File: src/rtl/cwm_rx_derotator_if.sv
`default_nettype none
// ============================================================================
// Module      : cwm_rx_derotator_if
// Description : Sample stream and phase-control bundle for the RX carrier
//               de-rotator.
//               master : driver side (RX front-end / test source)
//               slave  : de-rotator side
//   phase_load  load phase accumulator with phase_init
//   phase_init  initial phase, 0..2^PHASE_W-1 maps to 0..2*pi
//   freq_word   phase increment per accepted sample
//   in_valid    I_in/Q_in valid this cycle
//   I_in, Q_in  received complex sample (signed)
//   out_valid   I_out/Q_out valid
//   I_out,Q_out de-rotated complex sample (signed)
//   sat_pulse   1-cycle pulse: this valid output saturated
// Revision    : 1.0  initial release
// ============================================================================
interface cwm_rx_derotator_if #(
  parameter int DATA_W  = 18,
  parameter int PHASE_W = 8
);
  logic                      phase_load;
  logic        [PHASE_W-1:0] phase_init;
  logic        [PHASE_W-1:0] freq_word;
  logic                      in_valid;
  logic signed [DATA_W-1:0]  I_in;
  logic signed [DATA_W-1:0]  Q_in;
  logic                      out_valid;
  logic signed [DATA_W-1:0]  I_out;
  logic signed [DATA_W-1:0]  Q_out;
  logic                      sat_pulse;

  modport master (
    output phase_load, phase_init, freq_word, in_valid, I_in, Q_in,
    input  out_valid, I_out, Q_out, sat_pulse
  );

  modport slave (
    input  phase_load, phase_init, freq_word, in_valid, I_in, Q_in,
    output out_valid, I_out, Q_out, sat_pulse
  );
endinterface
`default_nettype wire

File: src/rtl/cwm_rx_derotator.sv
`default_nettype none
// ============================================================================
// Module      : cwm_rx_derotator
// Description : Receive-side carrier-phase de-rotator. Each accepted complex
//               sample is multiplied by exp(-j*theta), where theta comes from
//               a phase accumulator (initial phase plus a per-sample frequency
//               word) looked up in a 64-point quarter-wave sin/cos table.
//               Fixed 3-cycle streaming pipeline, no backpressure.
// Ports       : clk  - clock
//               rst  - asynchronous reset, active-low
//               bus  - cwm_rx_derotator_if.slave (phase control, sample in,
//                      de-rotated sample out, saturation pulse)
// Revision    : 1.0  initial release
// ============================================================================
module cwm_rx_derotator #(
  parameter int DATA_W  = 18,
  parameter int PHASE_W = 8,
  parameter int COEF_W  = 6
) (
  input  wire logic          clk,
  input  wire logic          rst,
  cwm_rx_derotator_if.slave  bus
);

  localparam int C_IDX_W = 6;                 // 64-point table
  localparam int PW      = DATA_W + COEF_W;   // product width
  localparam int SW      = PW + 1;            // sum width

  localparam logic signed [SW-1:0] C_RND = SW'(8);
  localparam logic signed [SW-1:0] C_MAX =
    {{(SW-DATA_W+1){1'b0}}, {(DATA_W-1){1'b1}}};
  localparam logic signed [SW-1:0] C_MIN =
    {{(SW-DATA_W+1){1'b1}}, {(DATA_W-1){1'b0}}};

  // First quadrant of round(16*sin(2*pi*idx/64)), idx = 0..16.
  function automatic logic signed [COEF_W-1:0] qwave(input logic [4:0] idx);
    case (idx)
      5'd0:    qwave = COEF_W'(0);
      5'd1:    qwave = COEF_W'(2);
      5'd2:    qwave = COEF_W'(3);
      5'd3:    qwave = COEF_W'(5);
      5'd4:    qwave = COEF_W'(6);
      5'd5:    qwave = COEF_W'(8);
      5'd6:    qwave = COEF_W'(9);
      5'd7:    qwave = COEF_W'(10);
      5'd8:    qwave = COEF_W'(11);
      5'd9:    qwave = COEF_W'(12);
      5'd10:   qwave = COEF_W'(13);
      5'd11:   qwave = COEF_W'(14);
      5'd12:   qwave = COEF_W'(15);
      5'd13:   qwave = COEF_W'(15);
      5'd14:   qwave = COEF_W'(16);
      5'd15:   qwave = COEF_W'(16);
      5'd16:   qwave = COEF_W'(16);
      default: qwave = COEF_W'(0);
    endcase
  endfunction

  // Phase accumulator
  logic        [PHASE_W-1:0] ph_q, ph_d;
  // Stage 1: sample and coefficients
  logic                      s1_valid_q, s1_valid_d;
  logic signed [DATA_W-1:0]  s1_re_q, s1_re_d;
  logic signed [DATA_W-1:0]  s1_im_q, s1_im_d;
  logic signed [COEF_W-1:0]  s1_cos_q, s1_cos_d;
  logic signed [COEF_W-1:0]  s1_sin_q, s1_sin_d;
  // Stage 2: products
  logic                      s2_valid_q, s2_valid_d;
  logic signed [PW-1:0]      s2_ic_q, s2_ic_d;
  logic signed [PW-1:0]      s2_qs_q, s2_qs_d;
  logic signed [PW-1:0]      s2_qc_q, s2_qc_d;
  logic signed [PW-1:0]      s2_is_q, s2_is_d;
  // Stage 3: outputs
  logic                      out_valid_q, out_valid_d;
  logic signed [DATA_W-1:0]  i_out_q, i_out_d;
  logic signed [DATA_W-1:0]  q_out_q, q_out_d;
  logic                      sat_q, sat_d;

  // Combinational helpers
  logic        [PHASE_W-1:0] ph_use;
  logic        [C_IDX_W-1:0] k;
  logic        [3:0]         r;
  logic signed [COEF_W-1:0]  t_r, t_rc;
  logic signed [COEF_W-1:0]  cos_w, sin_w;
  logic signed [SW-1:0]      sum_a, sum_b, rnd_a, rnd_b;

  always_comb begin
    ph_d        = ph_q;
    s1_valid_d  = bus.in_valid;
    s1_re_d     = s1_re_q;
    s1_im_d     = s1_im_q;
    s1_cos_d    = s1_cos_q;
    s1_sin_d    = s1_sin_q;
    s2_valid_d  = s1_valid_q;
    s2_ic_d     = s2_ic_q;
    s2_qs_d     = s2_qs_q;
    s2_qc_d     = s2_qc_q;
    s2_is_d     = s2_is_q;
    out_valid_d = s2_valid_q;
    i_out_d     = i_out_q;
    q_out_d     = q_out_q;
    sat_d       = 1'b0;

    // A load in the same cycle as a sample applies to that sample.
    ph_use = bus.phase_load ? bus.phase_init : ph_q;
    if (bus.phase_load) begin
      ph_d = bus.in_valid ? (bus.phase_init + bus.freq_word) : bus.phase_init;
    end else if (bus.in_valid) begin
      ph_d = ph_q + bus.freq_word;
    end

    // Table index is the top C_IDX_W bits of the phase.
    k    = C_IDX_W'(ph_use >> (PHASE_W - C_IDX_W));
    r    = k[3:0];
    t_r  = qwave({1'b0, r});
    t_rc = qwave(5'd16 - {1'b0, r});
    case (k[5:4])
      2'd0:    begin cos_w =  t_rc; sin_w =  t_r;  end
      2'd1:    begin cos_w = -t_r;  sin_w =  t_rc; end
      2'd2:    begin cos_w = -t_rc; sin_w = -t_r;  end
      default: begin cos_w =  t_r;  sin_w = -t_rc; end
    endcase

    if (bus.in_valid) begin
      s1_re_d  = bus.I_in;
      s1_im_d  = bus.Q_in;
      s1_cos_d = cos_w;
      s1_sin_d = sin_w;
    end

    if (s1_valid_q) begin
      s2_ic_d = PW'(s1_re_q) * PW'(s1_cos_q);
      s2_qs_d = PW'(s1_im_q) * PW'(s1_sin_q);
      s2_qc_d = PW'(s1_im_q) * PW'(s1_cos_q);
      s2_is_d = PW'(s1_re_q) * PW'(s1_sin_q);
    end

    // (I + jQ) * (cos - j*sin), rounded half toward +inf.
    sum_a = SW'(s2_ic_q) + SW'(s2_qs_q);
    sum_b = SW'(s2_qc_q) - SW'(s2_is_q);
    rnd_a = (sum_a + C_RND) >>> 4;
    rnd_b = (sum_b + C_RND) >>> 4;

    if (s2_valid_q) begin
      if (rnd_a > C_MAX) begin
        i_out_d = C_MAX[DATA_W-1:0];
        sat_d   = 1'b1;
      end else if (rnd_a < C_MIN) begin
        i_out_d = C_MIN[DATA_W-1:0];
        sat_d   = 1'b1;
      end else begin
        i_out_d = rnd_a[DATA_W-1:0];
      end
      if (rnd_b > C_MAX) begin
        q_out_d = C_MAX[DATA_W-1:0];
        sat_d   = 1'b1;
      end else if (rnd_b < C_MIN) begin
        q_out_d = C_MIN[DATA_W-1:0];
        sat_d   = 1'b1;
      end else begin
        q_out_d = rnd_b[DATA_W-1:0];
      end
    end
  end

  always_ff @(posedge clk or negedge rst) begin
    if (!rst) begin
      ph_q        <= '0;
      s1_valid_q  <= 1'b0;
      s1_re_q     <= '0;
      s1_im_q     <= '0;
      s1_cos_q    <= '0;
      s1_sin_q    <= '0;
      s2_valid_q  <= 1'b0;
      s2_ic_q     <= '0;
      s2_qs_q     <= '0;
      s2_qc_q     <= '0;
      s2_is_q     <= '0;
      out_valid_q <= 1'b0;
      i_out_q     <= '0;
      q_out_q     <= '0;
      sat_q       <= 1'b0;
    end else begin
      ph_q        <= ph_d;
      s1_valid_q  <= s1_valid_d;
      s1_re_q     <= s1_re_d;
      s1_im_q     <= s1_im_d;
      s1_cos_q    <= s1_cos_d;
      s1_sin_q    <= s1_sin_d;
      s2_valid_q  <= s2_valid_d;
      s2_ic_q     <= s2_ic_d;
      s2_qs_q     <= s2_qs_d;
      s2_qc_q     <= s2_qc_d;
      s2_is_q     <= s2_is_d;
      out_valid_q <= out_valid_d;
      i_out_q     <= i_out_d;
      q_out_q     <= q_out_d;
      sat_q       <= sat_d;
    end
  end

  assign bus.out_valid = out_valid_q;
  assign bus.I_out     = i_out_q;
  assign bus.Q_out     = q_out_q;
  assign bus.sat_pulse = sat_q;

endmodule
`default_nettype wire
File: src/flat_wrapper.sv
// flat-port wrapper written by rule: the top's interface ports become plain ports
module cwm_rx_derotator_flat 
#(
  parameter int DATA_W  = 18,
  parameter int PHASE_W = 8,
  parameter int COEF_W  = 6
)
  (clk, rst, bus_phase_load, bus_phase_init, bus_freq_word, bus_in_valid, bus_I_in, bus_Q_in, bus_out_valid, bus_I_out, bus_Q_out, bus_sat_pulse);
  cwm_rx_derotator_if #(.DATA_W(DATA_W), .PHASE_W(PHASE_W)) bus_i ();
  input  wire logic clk;
  input  wire logic rst;
  input wire logic [$bits(bus_i.phase_load)-1:0] bus_phase_load;
  input wire logic [$bits(bus_i.phase_init)-1:0] bus_phase_init;
  input wire logic [$bits(bus_i.freq_word)-1:0] bus_freq_word;
  input wire logic [$bits(bus_i.in_valid)-1:0] bus_in_valid;
  input wire logic [$bits(bus_i.I_in)-1:0] bus_I_in;
  input wire logic [$bits(bus_i.Q_in)-1:0] bus_Q_in;
  output wire logic [$bits(bus_i.out_valid)-1:0] bus_out_valid;
  output wire logic [$bits(bus_i.I_out)-1:0] bus_I_out;
  output wire logic [$bits(bus_i.Q_out)-1:0] bus_Q_out;
  output wire logic [$bits(bus_i.sat_pulse)-1:0] bus_sat_pulse;
  assign bus_i.phase_load = bus_phase_load;
  assign bus_i.phase_init = bus_phase_init;
  assign bus_i.freq_word = bus_freq_word;
  assign bus_i.in_valid = bus_in_valid;
  assign bus_i.I_in = bus_I_in;
  assign bus_i.Q_in = bus_Q_in;
  assign bus_out_valid = bus_i.out_valid;
  assign bus_I_out = bus_i.I_out;
  assign bus_Q_out = bus_i.Q_out;
  assign bus_sat_pulse = bus_i.sat_pulse;
  cwm_rx_derotator #(.DATA_W(DATA_W), .PHASE_W(PHASE_W), .COEF_W(COEF_W)) u_core (.clk(clk), .rst(rst), .bus(bus_i));
endmodule
File: config.mk
export PLATFORM = asap7
export DESIGN_NAME = cwm_rx_derotator_flat
export DESIGN_NICKNAME = d
export VERILOG_FILES = /design/src/rtl/cwm_rx_derotator_if.sv /design/src/rtl/cwm_rx_derotator.sv /design/src/flat_wrapper.sv
export SDC_FILE = /design/constraint.sdc
export NUM_CORES = 2
export LEC_CHECK = 0
export BUFFER_PORTS_ARGS = -buffer_cell BUFx2_ASAP7_75t_R
export CORE_ASPECT_RATIO = 2
export CORE_UTILIZATION = 69
export CORNER = TC
export DETAILED_ROUTE_END_ITERATION = 8
export PLACE_DENSITY_LB_ADDON = 0.1
export SETUP_SLACK_MARGIN = 5.0
export SYNTH_ARGS = -nofsm -noshare
export SYNTH_HDL_FRONTEND = slang
export SYNTH_SLANG_ARGS = --single-unit
File: constraint.sdc
# times in ps, capacitances in fF
create_clock -name clk -period 1440 [get_ports clk]
set_input_delay 72 -clock clk [delete_from_list [all_inputs] [get_ports clk]]
set_output_delay 72 -clock clk [all_outputs]
set_load 1 [all_outputs]
# ---- Word-level counts from Yosys, hierarchy flattened
# Memories as Yosys holds them, arrays and structs flattened.
# Index checks and enable logic that the tools add are counted.
# W data, S select, Z words.
dict set report classes {
  addsub 9
  multipliers 4
  div_mod_pow 0
  magnitude_cmp 4
  n_eq_ne 2
  shifts 0
  mux 15
  bitwise 0
  reduce_logical 2
}
# cell n
set ops {}
lappend ops {{$mul A18 B6 Y24} 4}
lappend ops {{$mux W18} 4}
lappend ops {{$add A25 B5 Y25 const B} 2}
lappend ops {{$gt A21 B18 Y1 const B} 2}
lappend ops {{$lt A21 B18 Y1 const B} 2}
lappend ops {{$pmux W6 S3} 2}
lappend ops {{$mux W8} 4}
lappend ops {{$add A24 B24 Y25} 1}
lappend ops {{$sub A24 B24 Y25} 1}
lappend ops {{$add A8 B8 Y8} 2}
lappend ops {{$neg A6 Y6} 2}
lappend ops {{$mux W1} 5}
lappend ops {{$sub A5 B4 Y5 const A} 1}
lappend ops {{$eq A2 B1 Y1 const B} 1}
lappend ops {{$eq A2 B2 Y1 const B} 1}
lappend ops {{$logic_not A2 Y1} 1}
lappend ops {{$reduce_bool A2 Y1} 1}
dict set report totals {
  reg_bits 192
  latchBits 0
  ram_bits 0
  romBits 240
  in_bits 56
  output_inout_bits 38
  elab_cells 53
  memories 2
}
# name depth word_bits rd rd_ports_with_merged_regs wr line_no
set memory_table {}
lappend memory_table {{(no name shown)} 32 5 1 0 0 cwm_rx_derotator.sv:37} ;# case (idx)
lappend memory_table {{(no name shown)} 16 5 1 0 0 cwm_rx_derotator.sv:37}

# ---- Depth between registers and ports, before layout
dict set report depth {
  depth_word 8
  ltp_mapped 25
  depth_no_buf 23
}

# ---- Least setup slack after synthesis
# No wires, ideal clock.
dict set report synth_path {
  path_type {register to register}
  start {register u_core.s1_cos_q[2]}
  end {register u_core.s2_qc_q[20]}
  setup_ps 19.1
  t_arrival_ps 950.7
  required_ps 1420.9
  setup_slack_ps 470.2
  stages_incl_launch_ff 25
  path_buffers 3
  synth_period_minus_slack_ps 969.8
  cell_sequence {DFFASRHQNx1 -> BUFx2 -> BUFx2 -> BUFx2 -> NOR2x1 -> FAx1 -> INVx1 -> FAx1 -> INVx1 -> FAx1 -> FAx1 -> FAx1 -> MAJx2 -> OA211x2 -> OA211x2 -> OR5x1 -> AND4x1 -> AO21x1 -> OA21x2 -> AO21x1 -> AOI211x1 -> AO32x1 -> AO32x1 -> XOR2x1 -> AO21x1}
}
dict set report synth_between {
  elab_chain_cells 1
}
# item line_no
set synth_rtl {}
lappend synth_rtl {{from (decl)} cwm_rx_derotator.sv:65} ;# logic signed [COEF_W-1:0] s1_cos_q, s1_cos_d;
lappend synth_rtl {{from (signal assigned)} cwm_rx_derotator.sv:188} ;# s1_cos_q <= s1_cos_d;
lappend synth_rtl {{$mul A18 B6 Y24} cwm_rx_derotator.sv:134} ;# s2_qc_d = PW'(s1_im_q) * PW'(s1_cos_q);
lappend synth_rtl {{to (signal assigned)} cwm_rx_derotator.sv:193} ;# s2_qc_q <= s2_qc_d;
lappend synth_rtl {{to (decl)} cwm_rx_derotator.sv:71} ;# logic signed [PW-1:0] s2_qc_q, s2_qc_d;
# No other way between the ends.
# A chain may end at the register's enable or synchronous reset.

# ---- Worst setup path after layout
dict set report layout_path {
  start {register u_core.s1_cos_q[5]}
  end {register u_core.s2_qc_q[20]}
}
# The elaborated chain is that of the path after synthesis.

==> metrics.txt <==
pin count of the biggest net entering global routing 103; CP required 1517 ps; Worst Path Arrival 1165 ps; top post-synthesis cells by area DFFASRHQNx1 18%, FAx1 15%, XNOR2x2 9.5%, NOR2x1 9.5%, INVx1 5.9%; WHS Path Cells 2; cell row count 124; post-CTS setup buffer count 0; Async SR Flop Fraction 100%; PortBufs 93; Crit Path Max Fanout 34; sequential share of the synthesized area 18.5%; Yosys cell types 45; highest clock rate 919 MHz; worst hold start bus_I_in[1]; Hold EP u_core.s1_re_q[1]; Die H 35.8 um; initial core utilization 69.8%; Post-Synthesis Cells 3253; htree depth 4; worst hold path type input pin to flop; Top Ports 94; vias in the first global route 25.9k; minimum clock period after layout 1088 ps; root buf cell BUFx8; Final period util 75.5%; Yosys top cell area share 18.5%; Die Area 676 um^2; Avg Vias per Cell 7.05; Worst Setup Slack post-DPL 368 ps; Wirelength per Cell 2.11 um; Post-DRT Antenna Nets 0; Sink Count 192; Post-synth top cells 530 x INVx1, 427 x NOR2x1, 291 x FAx1; Die Wd 18.9 um; Worst-Margin Slew 331 ps; core area 564 um^2; diode count 0; Syn. warnings 1; DPL Wire Length 6470 um; layout net count 3776; Reg2Reg Capture Point u_core.s2_qc_q[20]; worst setup margin 352 ps; reg-to-reg slack, setup 352 ps; first-pass GRT wire length 12500 um; final wirelength 7770 um; CTS tree built; Worst setup SP type flop; failing checks slew limit; total of max-cap violations 0; total number of vias 26.0k; TritonCTS Buffers 17; Hold Fails Final Rpt 0; CP Class flop to flop; Worst Skew 10.5 ps; DR iter-0 viols 552; synthesized flop and latch total 192; gpl congestion 0.625; Slew HR -3.32%; run status complete, but fails checks; synthesized area 394 um^2; GR Overflow Total 0; setup TNS 0 ps; mean post-synth cell area 0.121 um^2; clock tree buffer depth 2; FF-to-FF Start u_core.s1_cos_q[5]; area grow syn2layout 5.43%; fin area 415 um^2; final routed DRC violation total 0; Final Setup Violations 0; Hold Buf Count CTS 9; RSZ-0062 raised after global routing false; Yosys top cell by area DFFASRHQNx1; placed inst area 406 um^2; Overall Global Routing Usage 14.3%; Reg clk slew, reported paths 18 ps; Critical Path End Type flop; clock latency on the worst-skew pair 87 ps; Slew Viols, Final 35; drt pass-1 iters 5; cell with the most instances after synthesis INVx1; Reg2Reg Depth 22; predominant post-synthesis flop cell DFFASRHQNx1; CTS resizes 0; fraction of layout cells with a size suffix above 1 31.8%
[worst max-delay path by stage]
stage,end,from
after floorplan,u_core.s2_qc_q[20],u_core.s1_cos_q[2]
after global placement,u_core.s2_qc_q[20],u_core.s1_cos_q[5]
after detailed placement,u_core.s2_qc_q[20],u_core.s1_cos_q[5]
after CTS,u_core.s2_qc_q[20],u_core.s1_cos_q[5]
after global routing,u_core.s2_qc_q[22],u_core.s1_cos_q[5]
final,u_core.s2_qc_q[20],u_core.s1_cos_q[5]
[logic make-up (layout without fill, tap and decap cells)]
logic type,count (synthesis),after routing,share of synthesized area [%]
AOI/OAI and AO/OA,581,581,16.0
xor gates and xnor gates,379,379,15.5
adders and majority gates,359,359,17.4
buffers and inverters,690,688,8.98
DFF,192,192,18.5
other,1,192,0.0111
and+or+nand+nor,1051,1051,23.7
[routing by layer]
metal / routed length (um) / part of all wire [%] / track usage [%]
M2: 2120 / 27 / 26.1
M3: 4660 / 60 / 35.7
M4: 658 / 8.5 / 2.24
M5: 323 / 4.2 / 4.53
M6: 0 / 0 / 0
M7: 0 / 0 / 0
[registers in the layout, summed over array words and instances (netlist names), 18 cells and up]
signal            cells
u_core.bus.I_out     18
u_core.bus.Q_out     18
u_core.s1_im_q       18
u_core.s1_re_q       18
u_core.s2_ic_q       24
u_core.s2_is_q       24
u_core.s2_qc_q       24
u_core.s2_qs_q       24
[stage by stage]
step	cells	hold WS, ps	utilization [%]
2_1_floorplan	3444	50.8	-
3_3_place_gp	3649	56.8	72.0
3_5_place_dp	3649	57.3	72.0
4_1_cts	3690	1.56	73.5
5_1_grt	3690	1.42	73.5
6_report	3690	6.41	73.5
[final cells by class]
type | instances | area (um^2)
Fill cell | 3036 | 149
Inverter | 530 | 23.2
Tap cell | 248 | 7.23
Clock inverter | 14 | 2.87
Clock buffer | 18 | 5.38
Tie cell | 192 | 8.40
Timing Repair Buffer | 126 | 9.65
Multi-Input combinational cell | 2370 | 285
Sequential cell | 192 | 72.8
[worst max-delay path, cell delays in order, from the launching register on]
cell and delay [ps]:
DFFASRHQNx1 91, INVx1 126, AND2x2 45, FAx1 40, INVx1 20, FAx1 40, INVx1 21, FAx1 87
FAx1 113, FAx1 66, MAJx2 43, OA211x2 29, OA211x2 33, OR5x1 24, AND4x1 39, AND3x1 30
MAJx2 28, AO21x1 33, AOI211x1 33, AO32x1 47, AO32x1 36, XOR2x1 26, AO21x1 21
[cell usage in the layout (no fill, tap or decap), types with 5 or more instances in the layout]
| master | netlist | final |
|---|---|---|
| AO32x1 | 30 | 30 |
| BUFx16f | 0 | 16 |
| OR2x2 | 127 | 127 |
| NAND2x1 | 162 | 162 |
| OAI21x1 | 40 | 40 |
| BUFx3 | 6 | 24 |
| FAx1 | 291 | 291 |
| AO221x1 | 6 | 6 |
| XOR2x2 | 139 | 139 |
| AO22x1 | 11 | 11 |
| OAI22x1 | 7 | 7 |
| OR3x1 | 54 | 54 |
| AND4x1 | 15 | 15 |
| AO21x1 | 229 | 229 |
| NOR2x1 | 427 | 427 |
| OA21x2 | 113 | 113 |
| AND3x1 | 46 | 46 |
| DFFASRHQNx1 | 192 | 192 |
| AND2x2 | 189 | 189 |
| MAJx2 | 68 | 68 |
| AOI21x1 | 42 | 42 |
| OA222x2 | 5 | 5 |
| BUFx2 | 150 | 101 |
| AOI22x1 | 38 | 38 |
| OR4x1 | 15 | 15 |
| XNOR2x2 | 234 | 234 |
| TIEHIx1 | 1 | 192 |
| NAND3x1 | 9 | 9 |
| OA211x2 | 41 | 41 |
| INVx1 | 530 | 529 |
Power is not shown: default switching activity piles up to over one toggle a cycle in this logic, so the estimate is an artifact.
